### config.mk
export PLATFORM = asap7
export DESIGN_NAME = fifo_stream_adapter
export DESIGN_NICKNAME = d
export VERILOG_FILES = /design/src/rtl/fifo_stream_adapter.sv
export SDC_FILE = /design/constraint.sdc
export NUM_CORES = 1
export LEC_CHECK = 0
export BUFFER_PORTS_ARGS = -buffer_cell BUFx2_ASAP7_75t_R
export CAP_MARGIN = 10
export CORE_UTILIZATION = 30
export CORNER = TC
export CTS_CLUSTER_SIZE = 20
export DETAILED_ROUTE_END_ITERATION = 6
export RECOVER_POWER = 100
export SKIP_LAST_GASP = 1
export SLEW_MARGIN = 0
export SYNTH_ARGS = -nofsm -noshare
export SYNTH_HDL_FRONTEND = slang
export SYNTH_SLANG_ARGS = --single-unit
### constraint.sdc
# times in ps, capacitances in fF
create_clock -name clk -period 310 [get_ports clk]
set_input_delay 62 -clock clk [delete_from_list [all_inputs] [get_ports clk]]
set_output_delay 62 -clock clk [all_outputs]
set_load 0.5 [all_outputs]
### src/rtl/fifo_stream_adapter.sv
// Read-side adapter that turns a FIFO read-strobe interface into a valid/ready stream via a prefetching skid buffer.
// Build option FIFO_STREAM_ADAPTER_STATS_EN adds saturating beat/stall counters; otherwise those ports read 0.
module fifo_stream_adapter #(
  parameter int DataWidth = 32,
  parameter int BufDepth  = 3
) (
  input  logic                 clk,
  input  logic                 i_rst_n,
  input  logic                 i_flush,
  output logic                 o_fifo_read,
  input  logic [DataWidth-1:0] i_fifo_data,
  input  logic                 i_fifo_empty,
  output logic                 o_valid,
  input  logic                 i_ready,
  output logic [DataWidth-1:0] o_data,
  output logic [31:0]          o_beat_count,
  output logic [31:0]          o_stall_count
);

  localparam int IdxW = $clog2(BufDepth);
  localparam int CntW = $clog2(BufDepth + 1);
  localparam logic [CntW:0] DepthLim = (CntW + 1)'(BufDepth);

  logic [DataWidth-1:0] buf_mem [BufDepth];
  logic [IdxW-1:0]      rd_idx;
  logic [IdxW-1:0]      wr_idx;
  logic [CntW-1:0]      count;
  logic                 inflight;
  logic [CntW:0]        occupancy;
  logic                 capture;
  logic                 pop;

  function automatic logic [IdxW-1:0] wrap_inc(input logic [IdxW-1:0] idx);
    return (idx == IdxW'(BufDepth - 1)) ? '0 : idx + IdxW'(1);
  endfunction

  // Reservations count the word still in flight so the buffer can never overflow;
  // the strobe depends only on registered state, never on i_ready.
  assign occupancy   = {1'b0, count} + (CntW + 1)'(inflight);
  assign o_fifo_read = i_rst_n && !i_fifo_empty && !i_flush && (occupancy < DepthLim);

  assign capture = inflight;
  assign o_valid = (count != '0);
  assign pop     = o_valid && i_ready;
  assign o_data  = buf_mem[rd_idx];

  // Stage boundary: read strobe -> in-flight flag -> buffer capture
  always_ff @(posedge clk or negedge i_rst_n) begin
    if (!i_rst_n) begin
      rd_idx   <= '0;
      wr_idx   <= '0;
      count    <= '0;
      inflight <= 1'b0;
    end else if (i_flush) begin
      rd_idx   <= '0;
      wr_idx   <= '0;
      count    <= '0;
      inflight <= 1'b0;
    end else begin
      inflight <= o_fifo_read;
      if (capture) wr_idx <= wrap_inc(wr_idx);
      if (pop)     rd_idx <= wrap_inc(rd_idx);
      count <= count + CntW'(capture) - CntW'(pop);
    end
  end

  always_ff @(posedge clk or negedge i_rst_n) begin
    if (!i_rst_n) begin
      for (int i = 0; i < BufDepth; i++) buf_mem[i] <= '0;
    end else if (capture && !i_flush) begin
      buf_mem[wr_idx] <= i_fifo_data;
    end
  end

`ifdef FIFO_STREAM_ADAPTER_STATS_EN
  logic [31:0] beat_count;
  logic [31:0] stall_count;

  function automatic logic [31:0] sat_inc(input logic [31:0] v);
    return (v == 32'hFFFF_FFFF) ? v : v + 32'd1;
  endfunction

  always_ff @(posedge clk or negedge i_rst_n) begin
    if (!i_rst_n) begin
      beat_count  <= '0;
      stall_count <= '0;
    end else if (i_flush) begin
      beat_count  <= '0;
      stall_count <= '0;
    end else begin
      if (pop)                beat_count  <= sat_inc(beat_count);
      if (o_valid && !i_ready) stall_count <= sat_inc(stall_count);
    end
  end

  assign o_beat_count  = beat_count;
  assign o_stall_count = stall_count;
`else
  assign o_beat_count  = '0;
  assign o_stall_count = '0;
`endif

endmodule

==> out/qor.yml, run 1 <==
h-tree-depth: 3
gr-total-overflow: 0
die_area_um2: 364
routedLengthm2_um: 880
cts_sinks: 103
p_leak_nw: 71.8
drcViolationCount: 0
internal_power_w: 0.000537
routedWlPerCell_um: 2.28
top_layer_used: "M5"
place_ws_ps: 30.4
die_h_um: 19.1
clk_latency_ps: 68
clk_pin_slew_ps: 34
synth_common_cells: "BUFx2 (103), DFFASRHQNx1 (103), INVx1 (99)"
viasPerCell: 6.76
period_needed_ps: 343
worst_setup_path_end_kind: "primary output"
seq_power_share_pct: 43.4
critPathLaunchType: "flop"
syn_area_per_cell_um2: 0.129
grt_pass1_vias: 5913
area_growth_pct: 14.1
synth_adder_area_share_pct: 0
grt_first_pass_wirelength_um: 3250
ys_ff_latch: 103
gp_congestion: 0.522
fin_skew_ps: 4.38
timing.setup.tns_ps: -952
synth-xor-area-share_pct: 0
slew_viol_final: 0
p_per_area_nw_per_um2: 8140
yosys.area_share.simple_pct: 19.1
layout_setup_ws_ps: -32.5
period_share_pct: 110
dpl_cell_area_um2: 95.7
dr.pass1.iters: 4
drive_above_1_share_pct: 30.8
ys_seq_area_share_pct: 44.6
violations: "negative setup slack"
yosysTopAreaCellShare_pct: 44.6
cts_buffers: 9
ys_top_cells_by_area: "DFFASRHQNx1 (45%), AO21x2 (9.7%), BUFx2 (8.6%)"
irDropWorstVdd_mv: 1.85
fp.dieW_um: 19.1
async_flop_share_pct: 100
synth_ff_type: "DFFASRHQNx1"
grt_use_total_pct: 7.16
combPwrFrac_pct: 29.7
cpMaxStageDelayCell: "DFFASRHQNx1"
yosysWarnings: 1
hold_path.class: "input port to flop"
worstPathArrival_ps: 281
clockRootBuffer: "BUFx4"
synth_comb_area_leader: "compound AO/OA/AOI/OAI gates"
final_cells: 963
critical_path.max_fanout: 13
hold_ws_ps: 12.9
crit_chain: "BUFx3 > BUFx12f > NAND2x1 > OA211x2 > AO21x1 > BUFx2"
grt_max_degree: 98
drtIter0Drc: 135
synth.distinct_cells: 27
synth_top_cell_by_area: "DFFASRHQNx1"
place_hpwl_um: 1270
route.m4.wl_um: 199
nets: 871
synth_compound_area_share_pct: 20.0
hold_violations: 0
netlist_instances: 676
finalSetupViolations: 43
io-pin-count: 135
max_slew_margin_pct: 10.4
clk_path_buf_depth: 2
n_antenna_cell: 0
max_freq_mhz: 2920
num_rows: 62
vias: 6506
port_buffers: 70
ant_nets: 0
m3WireLength_um: 1040
swShare_pct: 34.0
syn_area_um2: 87.5
core_area_um2: 285
dp.cells: 932
critPathKind: "flop to primary output"
start_util_pct: 30.7
slowest_delay_ps: 64
p_clk_share_pct: 26.9
rsz0062_at_grt: "yes"
wl_um: 2190
power.net_switching_w: 0.000276
ctsHoldBuffers: 0
maxCapViolCount: 0
worstMarginPinSlew_ps: 287
finalInstanceArea_um2: 99.9
tritoncts: "done"
required_ps: 248
outcome: "finished, violations left"
logic make-up (layout without fill, tap and decap cells):
logic type             count (synthesis)  after routing
buffers and inverters                221            219
AO/OA/AOI/OAI                        172            172
other                                  2            167
AND/OR/NAND/NOR                      178            178
flip-flops                           103            103
sequential cells by signal, indices dropped and copies added, names as in the netlist:
register / cells
buf_mem: 96
capture: 1
wr_idx: 2
count: 2
rd_idx: 2
routing by layer:
layer,global-route usage (%),up-vias
M1,-,2335
M2,16.8,3669
M3,13.9,413
M4,2.24,89
M5,2.16,0
M6,0,0
M7,0,-
worst paths after layout:
path                              start          end  slack, ps  cells after the start
hold / removal             i_fifo_empty      capture         13                      3
setup / recovery              rd_idx[0]    o_data[1]        -33                      6
min in group asynchronous       i_rst_n   buf_mem[5]         53                      2
hold reg to reg             buf_mem[40]  buf_mem[40]         57                      1
setup reg to reg                capture     count[0]         -7                      5
max in group asynchronous       i_rst_n  buf_mem[81]        177                      2
worst max-delay path: cells and delay by family, from the launching register on:
| family | cells | cell delay (ps) |
|---|---|---|
| AOI/OAI and AO/OA | 2 | 59 |
| buffers and inverters | 3 | 73 |
| DFF | 1 | 64 |
| and+or+nand+nor | 1 | 11 |
timing repair:
item / CTS / global route
setup endpoints to repair: 33 / 33
resized for setup: 23 / 10
cloned: 5 / 1
setup buffers: 6 / 4
pin swaps: 0 / 6
power groups by stage:
stage,Sequential [W],Combinational (W),Clock (W)
6_report,0.000353,0.000241,0.000219
5_1_grt,0.000355,0.000256,0.000233
4_1_cts,0.000351,0.000240,0.000224
3_5_place_dp,0.000360,0.000236,0
3_3_place_gp,0.000361,0.000234,0
2_1_floorplan,0.000356,0.000184,0
through the flow:
stage | utilization (%) | total power [W]
6_report | 35.1 | 0.000813
3_5_place_dp | 33.6 | 0.000596
4_1_cts | 34.8 | 0.000815
5_1_grt | 35.1 | 0.000845
2_1_floorplan | - | 0.000541
3_3_place_gp | 33.6 | 0.000595
cell type report:
type / count / area (um2)
clock buffers: 11 / 1.17
clock inverters: 5 / 0.510
fillers: 1469 / 185
inverters: 101 / 4.53
multi-input cells: 350 / 34.6
flip-flops and latches: 103 / 39.0
well taps: 124 / 3.62
tie cells: 167 / 7.30
repair buffers: 102 / 9.05
placed cells by master (no fill, tap or decap), types with 2 or more instances in the layout:
cell / count
AND3x1: 31
BUFx4: 10
NAND2x1: 30
INVx6: 2
TIEHIx1: 103
NAND2x2: 7
TIELOx1: 64
BUFx12f: 3
AO21x1: 44
INVx5: 2
AO21x2: 83
INVx1: 98
OA21x2: 6
BUFx10: 2
BUFx2: 77
AOI21x1: 5
NOR2x1: 32
BUFx6f: 4
OA211x2: 32
DFFASRHQNx1: 103
AND2x2: 4
AND4x1: 68
INVx4: 3
BUFx3: 15
OR4x2: 2
No activity file was read; power rests on OpenSTA's default activity.
==> inputs of run 2 (changes only) <==
==> constraint.sdc (replaced) <==
# times in ps, capacitances in fF
create_clock -name clk -period 310 [get_ports clk]
set_input_delay 0 -clock clk [delete_from_list [all_inputs] [get_ports clk]]
set_output_delay 0 -clock clk [all_outputs]
set_load 0.5 [all_outputs]
==> out/qor.yml, run 2 (same netlist as run 1, synthesis figures left out) <==
grt_max_degree: 77  # was 98
die_h_um: 19.1  # unchanged
worstPathArrival_ps: 304  # was 281 ps
path_buf_inv: 2  # was 3
fp.dieW_um: 19.1  # unchanged
p_leak_nw: 78.5  # was 71.8 nW
violations: "max-slew violations"  # was negative setup slack
clockRootBuffer: "BUFx4"  # unchanged
grt_use_m3_pct: 14.0  # was 13.9%
largest_reg_flops: 96  # unchanged
clk_pin_slew_ps: 31  # was 34 ps
clk_latency_ps: 69  # was 68 ps
critical_path.max_fanout: 54  # was 13
required_ps: 310  # was 248 ps
io-pin-count: 135  # unchanged
drive_above_1_share_pct: 39.3  # was 30.8%
final_cell_mix: "BUFx2 (213), DFFASRHQNx1 (103), TIEHIx1 (103)"  # was DFFASRHQNx1 (103), TIEHIx1 (103), INVx1 (98)
hold_violations: 0  # unchanged
fin_skew_ps: 5.45  # was 4.38 ps
grtUsagem4_pct: 2.00  # was 2.24%
cpMaxStageDelayCell: "DFFASRHQNx1"  # unchanged
grt_pass1_vias: 6515  # was 5913
busiest_layer: "M2"  # unchanged
regMostFlops: "buf_mem"  # unchanged
ant_nets: 0  # unchanged
irDropWorstVdd_mv: 1.86  # was 1.85 mV
num_rows: 62  # unchanged
timing.setup.tns_ps: 0  # was -952 ps
use_m2_pct: 16.0  # was 16.8%
drtIter0Drc: 229  # was 135
maxCapViolCount: 0  # unchanged
clk_path_buf_depth: 2  # unchanged
crit_chain: "BUFx8 > OA211x2 > AO21x1 > BUFx2"  # was BUFx3 > BUFx12f > NAND2x1 > OA211x2 > AO21x1 > BUFx2
n_antenna_cell: 0  # unchanged
cts_sinks: 103  # unchanged
vias: 6845  # was 6506
slowest_delay_ps: 71  # was 64 ps
finalPower_w: 0.000839  # was 0.000813 W
wl_um: 2060  # was 2190 um
tritoncts: "done"  # unchanged
rsz0062_at_grt: "yes"  # unchanged
worst_setup_path_end_kind: "primary output"  # unchanged
dr.pass1.iters: 4  # unchanged
critPathKind: "flop to primary output"  # unchanged
hold_path.class: "input port to flop"  # unchanged
critPathTopFamily: "compound AO/OA/AOI/OAI gates"  # was buffers and inverters
period_needed_ps: 304  # was 343 ps
place_hpwl_um: 1230  # was 1270 um
worstMarginPinSlew_ps: 458  # was 287 ps
routedWlPerCell_um: 1.89  # was 2.28 um
grt_first_pass_wirelength_um: 3230  # was 3250 um
gr-total-overflow: 0  # unchanged
max_slew_margin_pct: -43.2  # was 10.4%
outcome: "finished, violations left"  # unchanged
max_freq_mhz: 3290  # was 2920 MHz
critPathLaunchType: "flop"  # unchanged
finalSetupViolations: 0  # was 43
viasPerCell: 6.26  # was 6.76
die_area_um2: 364  # unchanged
p_per_area_nw_per_um2: 7760  # was 8140 nW/um2
core_area_um2: 285  # unchanged
port_buffers: 70  # unchanged
slew_viol_final: 77  # was 0
grt_use_total_pct: 6.98  # was 7.16%
dp.cells: 934  # was 932
gp_congestion: 0.521  # was 0.522
final_common_cell: "BUFx2"
start_util_pct: 30.7  # unchanged
cts_buffers: 9  # unchanged
final_cells: 1094  # was 963
area_growth_pct: 23.6  # was 14.1%
period_share_pct: 98.0  # was 110%
h-tree-depth: 3  # unchanged
drcViolationCount: 0  # unchanged
nets: 1002  # was 871
[run 2: worst paths after layout]
check	start	end	slack, ps	depth (start not counted)
min reg2reg	buf_mem[40]	buf_mem[40]	57	1
max reg2reg	wr_idx[1]	buf_mem[69]	38	5
min	i_flush	count[1]	7	5
max in group asynchronous	i_rst_n	buf_mem[20]	140	5
min in group asynchronous	i_rst_n	buf_mem[70]	17	5
max	rd_idx[0]	o_data[17]	6	4
[run 2: per-layer routing]
metal  part of all wire (%)  vias up  wire length (um)
M3                       48      417               993
M7                        0        -                 0
M6                        0        0                 0
M5                      3.6        0                74
M2                       39     3745               803
M4                      9.4       86               193
M1                        -     2597                 -
[run 2: timing repair]
| action | 4_1_cts | 5_1_grt |
|---|---|---|
| setup buffers | 2 | 1 |
| hold endpoints to repair | 130 | 1 |
| setup endpoints to repair | 23 | 14 |
| pin swaps | 0 | 0 |
| hold buffers | 140 | 1 |
| gates resized for setup | 0 | 2 |
[run 2: power by group]
part | leakage, nW | switching [W] | internal [W]
Combinational | 60.4 | 0.000110 | 0.000152
Clock | 2.17 | 0.000142 | 0.0000842
Sequential | 15.8 | 0.0000262 | 0.000324
[run 2: cell type report]
| class | instances | area (um2) |
|---|---|---|
| Fill cell | 1510 | 177 |
| Sequential cell | 103 | 39.0 |
| Multi-Input combinational cell | 350 | 34.2 |
| Timing Repair Buffer | 233 | 17.7 |
| Tie cell | 167 | 7.30 |
| Inverter | 101 | 4.52 |
| Tap cell | 124 | 3.62 |
| Clock buffer | 11 | 1.27 |
| Clock inverter | 5 | 0.496 |
[run 2: stage by stage]
step	util [%]	hold WS, ps	setup slack [ps]	cell area (um2)
2_1_floorplan	-	-21.2	101	94.7
3_3_place_gp	33.7	13.6	57.8	95.9
3_5_place_dp	33.7	13.5	57.3	95.9
4_1_cts	38.0	0.215	11.0	108
5_1_grt	38.0	6.04	0.133	108
6_report	38.0	6.69	6.18	108
[run 2: worst min-delay path, delay by kind of cell]
kind,cells,cell delay (ps)
buffers and inverters,4,71
and+or+nand+nor,1,21
==> inputs of run 3 (changes only) <==
--- a/config.mk
+++ b/config.mk
@@ -6,11 +6,12 @@
 export NUM_CORES = 1
 export LEC_CHECK = 0
 export BUFFER_PORTS_ARGS = -buffer_cell BUFx2_ASAP7_75t_R
-export CAP_MARGIN = 10
-export CORE_UTILIZATION = 30
+export CAP_MARGIN = 20
+export CORE_UTILIZATION = 47
 export CORNER = TC
 export CTS_CLUSTER_SIZE = 20
 export DETAILED_ROUTE_END_ITERATION = 6
+export PLACE_DENSITY = 0.71
 export RECOVER_POWER = 100
 export SKIP_LAST_GASP = 1
 export SLEW_MARGIN = 0
==> out/qor.yml, run 3 (same netlist as run 1, synthesis figures left out) <==
h-tree-depth: 3  # unchanged
gr-total-overflow: 0  # unchanged
cts_buffers: 9  # unchanged
n_antenna_cell: 0  # unchanged
final_cells: 1043  # was 1094
combPwrFrac_pct: 31.0  # was 31.2%
maxCapViolCount: 0  # unchanged
routedWlPerCell_um: 1.79  # was 1.89 um
timing.setup.tns_ps: 0  # unchanged
grt_max_degree: 71  # was 77
irDropWorstVdd_mv: 2.50  # was 1.86 mV
critPathLaunchType: "flop"  # unchanged
worst_setup_path_end_kind: "primary output"  # unchanged
wl_um: 1870  # was 2060 um
cts_sinks: 103  # unchanged
place_ws_ps: 58.7  # was 57.3 ps
viasPerCell: 6.41  # was 6.26
grt_pass1_vias: 6246  # was 6515
io-pin-count: 135  # unchanged
hold_violations: 0  # unchanged
multiInputGateArea_um2: 34.1  # was 34.2 um2
swShare_pct: 31.4  # was 33.2%
grt_first_pass_wirelength_um: 2940  # was 3230 um
fin_skew_ps: 4.30  # was 5.45 ps
port_buffers: 70  # unchanged
layout_setup_ws_ps: 17.0  # was 6.18 ps
post-cts-setup-buffers: 0  # was 2
clockRootBuffer: "BUFx4"  # unchanged
slew_viol_final: 0  # was 77
largest_reg_flops: 96  # unchanged
fillCellCount: 1083  # was 1510
p_per_area_nw_per_um2: 7900  # was 7760 nW/um2
core_area_um2: 184  # was 285 um2
max_freq_mhz: 3410  # was 3290 MHz
outcome: "finished clean"  # was finished, violations left
critical_path.max_fanout: 45  # was 54
hold_ws_ps: 2.80  # was 6.69 ps
power.net_switching_w: 0.000260  # was 0.000279 W
regMostFlops: "buf_mem"  # unchanged
clk_path_buf_depth: 2  # unchanged
clk_pin_slew_ps: 28  # was 31 ps
seq_power_share_pct: 42.2  # was 41.8%
required_ps: 310  # about the same
grt_use_total_pct: 9.30  # was 6.98%
finalSetupViolations: 0  # unchanged
nets: 975  # was 1002
worstPathArrival_ps: 293  # was 304 ps
die_h_um: 15.6  # was 19.1 um
dr.pass1.iters: 4  # unchanged
worstMarginPinSlew_ps: 315  # was 458 ps
period_share_pct: 94.5  # was 98.0%
final_cell_mix: "BUFx2 (196), DFFASRHQNx1 (103), TIEHIx1 (103)"  # was BUFx2 (213), DFFASRHQNx1 (103), TIEHIx1 (103)
start_util_pct: 47.6  # was 30.7%
place_hpwl_um: 1150  # was 1230 um
clk_latency_ps: 66  # was 69 ps
gp_congestion: 0.530  # was 0.521
final_common_cell: "BUFx2"  # unchanged
num_rows: 50  # was 62
area_growth_pct: 20.1  # was 23.6%
die_area_um2: 245  # was 364 um2
dp.cells: 908  # was 934
area.sequential_um2: 39.0  # unchanged
internal_power_w: 0.000570  # was 0.000560 W
drtIter0Drc: 159  # was 229
drive_above_1_share_pct: 37.4  # was 39.3%
drcViolationCount: 0  # unchanged
fp.dieW_um: 15.6  # was 19.1 um
tritoncts: "done"  # unchanged
ant_nets: 0  # unchanged
p_leak_nw: 74.1  # was 78.5 nW
vias: 6686  # was 6845
rsz0062_at_grt: "no"  # was yes
critPathKind: "flop to primary output"  # unchanged
p_clk_share_pct: 26.8  # was 27.0%
hold_path.class: "input port to flop"  # unchanged
period_needed_ps: 293  # was 304 ps
max_slew_margin_pct: 1.68  # was -43.2%
-- run 3: changes by cell type in the layout (fill, tap and decap cells not counted), moves of 2 or more --
cell / delta
BUFx2: -17
BUFx3: -7
BUFx8: -2
INVx5: -3
-- run 3: power groups by stage --
stage,clock network (W),registers (W),logic [W]
after CTS,0.000225,0.000351,0.000255
after global placement,0,0.000359,0.000232
after detailed placement,0,0.000360,0.000234
after floorplan,0,0.000356,0.000184
after global routing,0.000235,0.000353,0.000273
final,0.000222,0.000351,0.000257
-- run 3: area by class of cell --
| class | instances | share of cell area [%] |
|---|---|---|
| well taps | 100 | 2.78 |
| inverters | 101 | 4.30 |
| clock buffers | 14 | 1.54 |
| clock inverters | 2 | 0.139 |
| multi-input cells | 350 | 32.5 |
| repair buffers | 206 | 14.7 |
| tie cells | 167 | 6.95 |
| flip-flops and latches | 103 | 37.2 |
-- run 3: path summary, 6_finish.rpt --
kind | slack, ps | cells after the start | from | to
worst min-delay path | 3 | 5 | i_fifo_data[2] | buf_mem[2]
worst min register to register | 58 | 1 | buf_mem[40] | buf_mem[40]
worst max register to register | 19 | 5 | wr_idx[0] | buf_mem[79]
min in group asynchronous | 23 | 5 | i_rst_n | buf_mem[9]
worst max-delay path | 17 | 5 | rd_idx[0] | o_data[17]
max in group asynchronous | 177 | 5 | i_rst_n | buf_mem[81]
-- run 3: repair_timing --
item,in CTS,in global routing
hold buffers,104,15
hold endpoints to repair,136,29
resized for setup,0,2
endpoints found under the setup margin,0,15
-- run 3: critical path, cell delays in order, from the launching register on --
cell and delay [ps]:
DFFASRHQNx1 69, BUFx4f 55, NAND2x1 15, OA211x2 39, AO21x1 23, BUFx2 19
-- run 3: metrics by stage --
step                      utilization (%)  total power (W)  cell area (um2)
after CTS                            56.7         0.000831              104
after floorplan                         -         0.000541             94.7
after detailed placement             51.7         0.000593             94.9
after global routing                 57.2         0.000861              105
final                                57.2         0.000830              105
after global placement               51.7         0.000591             94.9
-- run 3: routing by layer --
layer,vias to the layer above,global-route usage (%),routed length [um]
M1,2543,-,-
M2,3538,21.1,663
M3,513,18.6,900
M4,92,2.56,225
M5,0,3.35,79
M6,0,0,0
M7,-,0,0
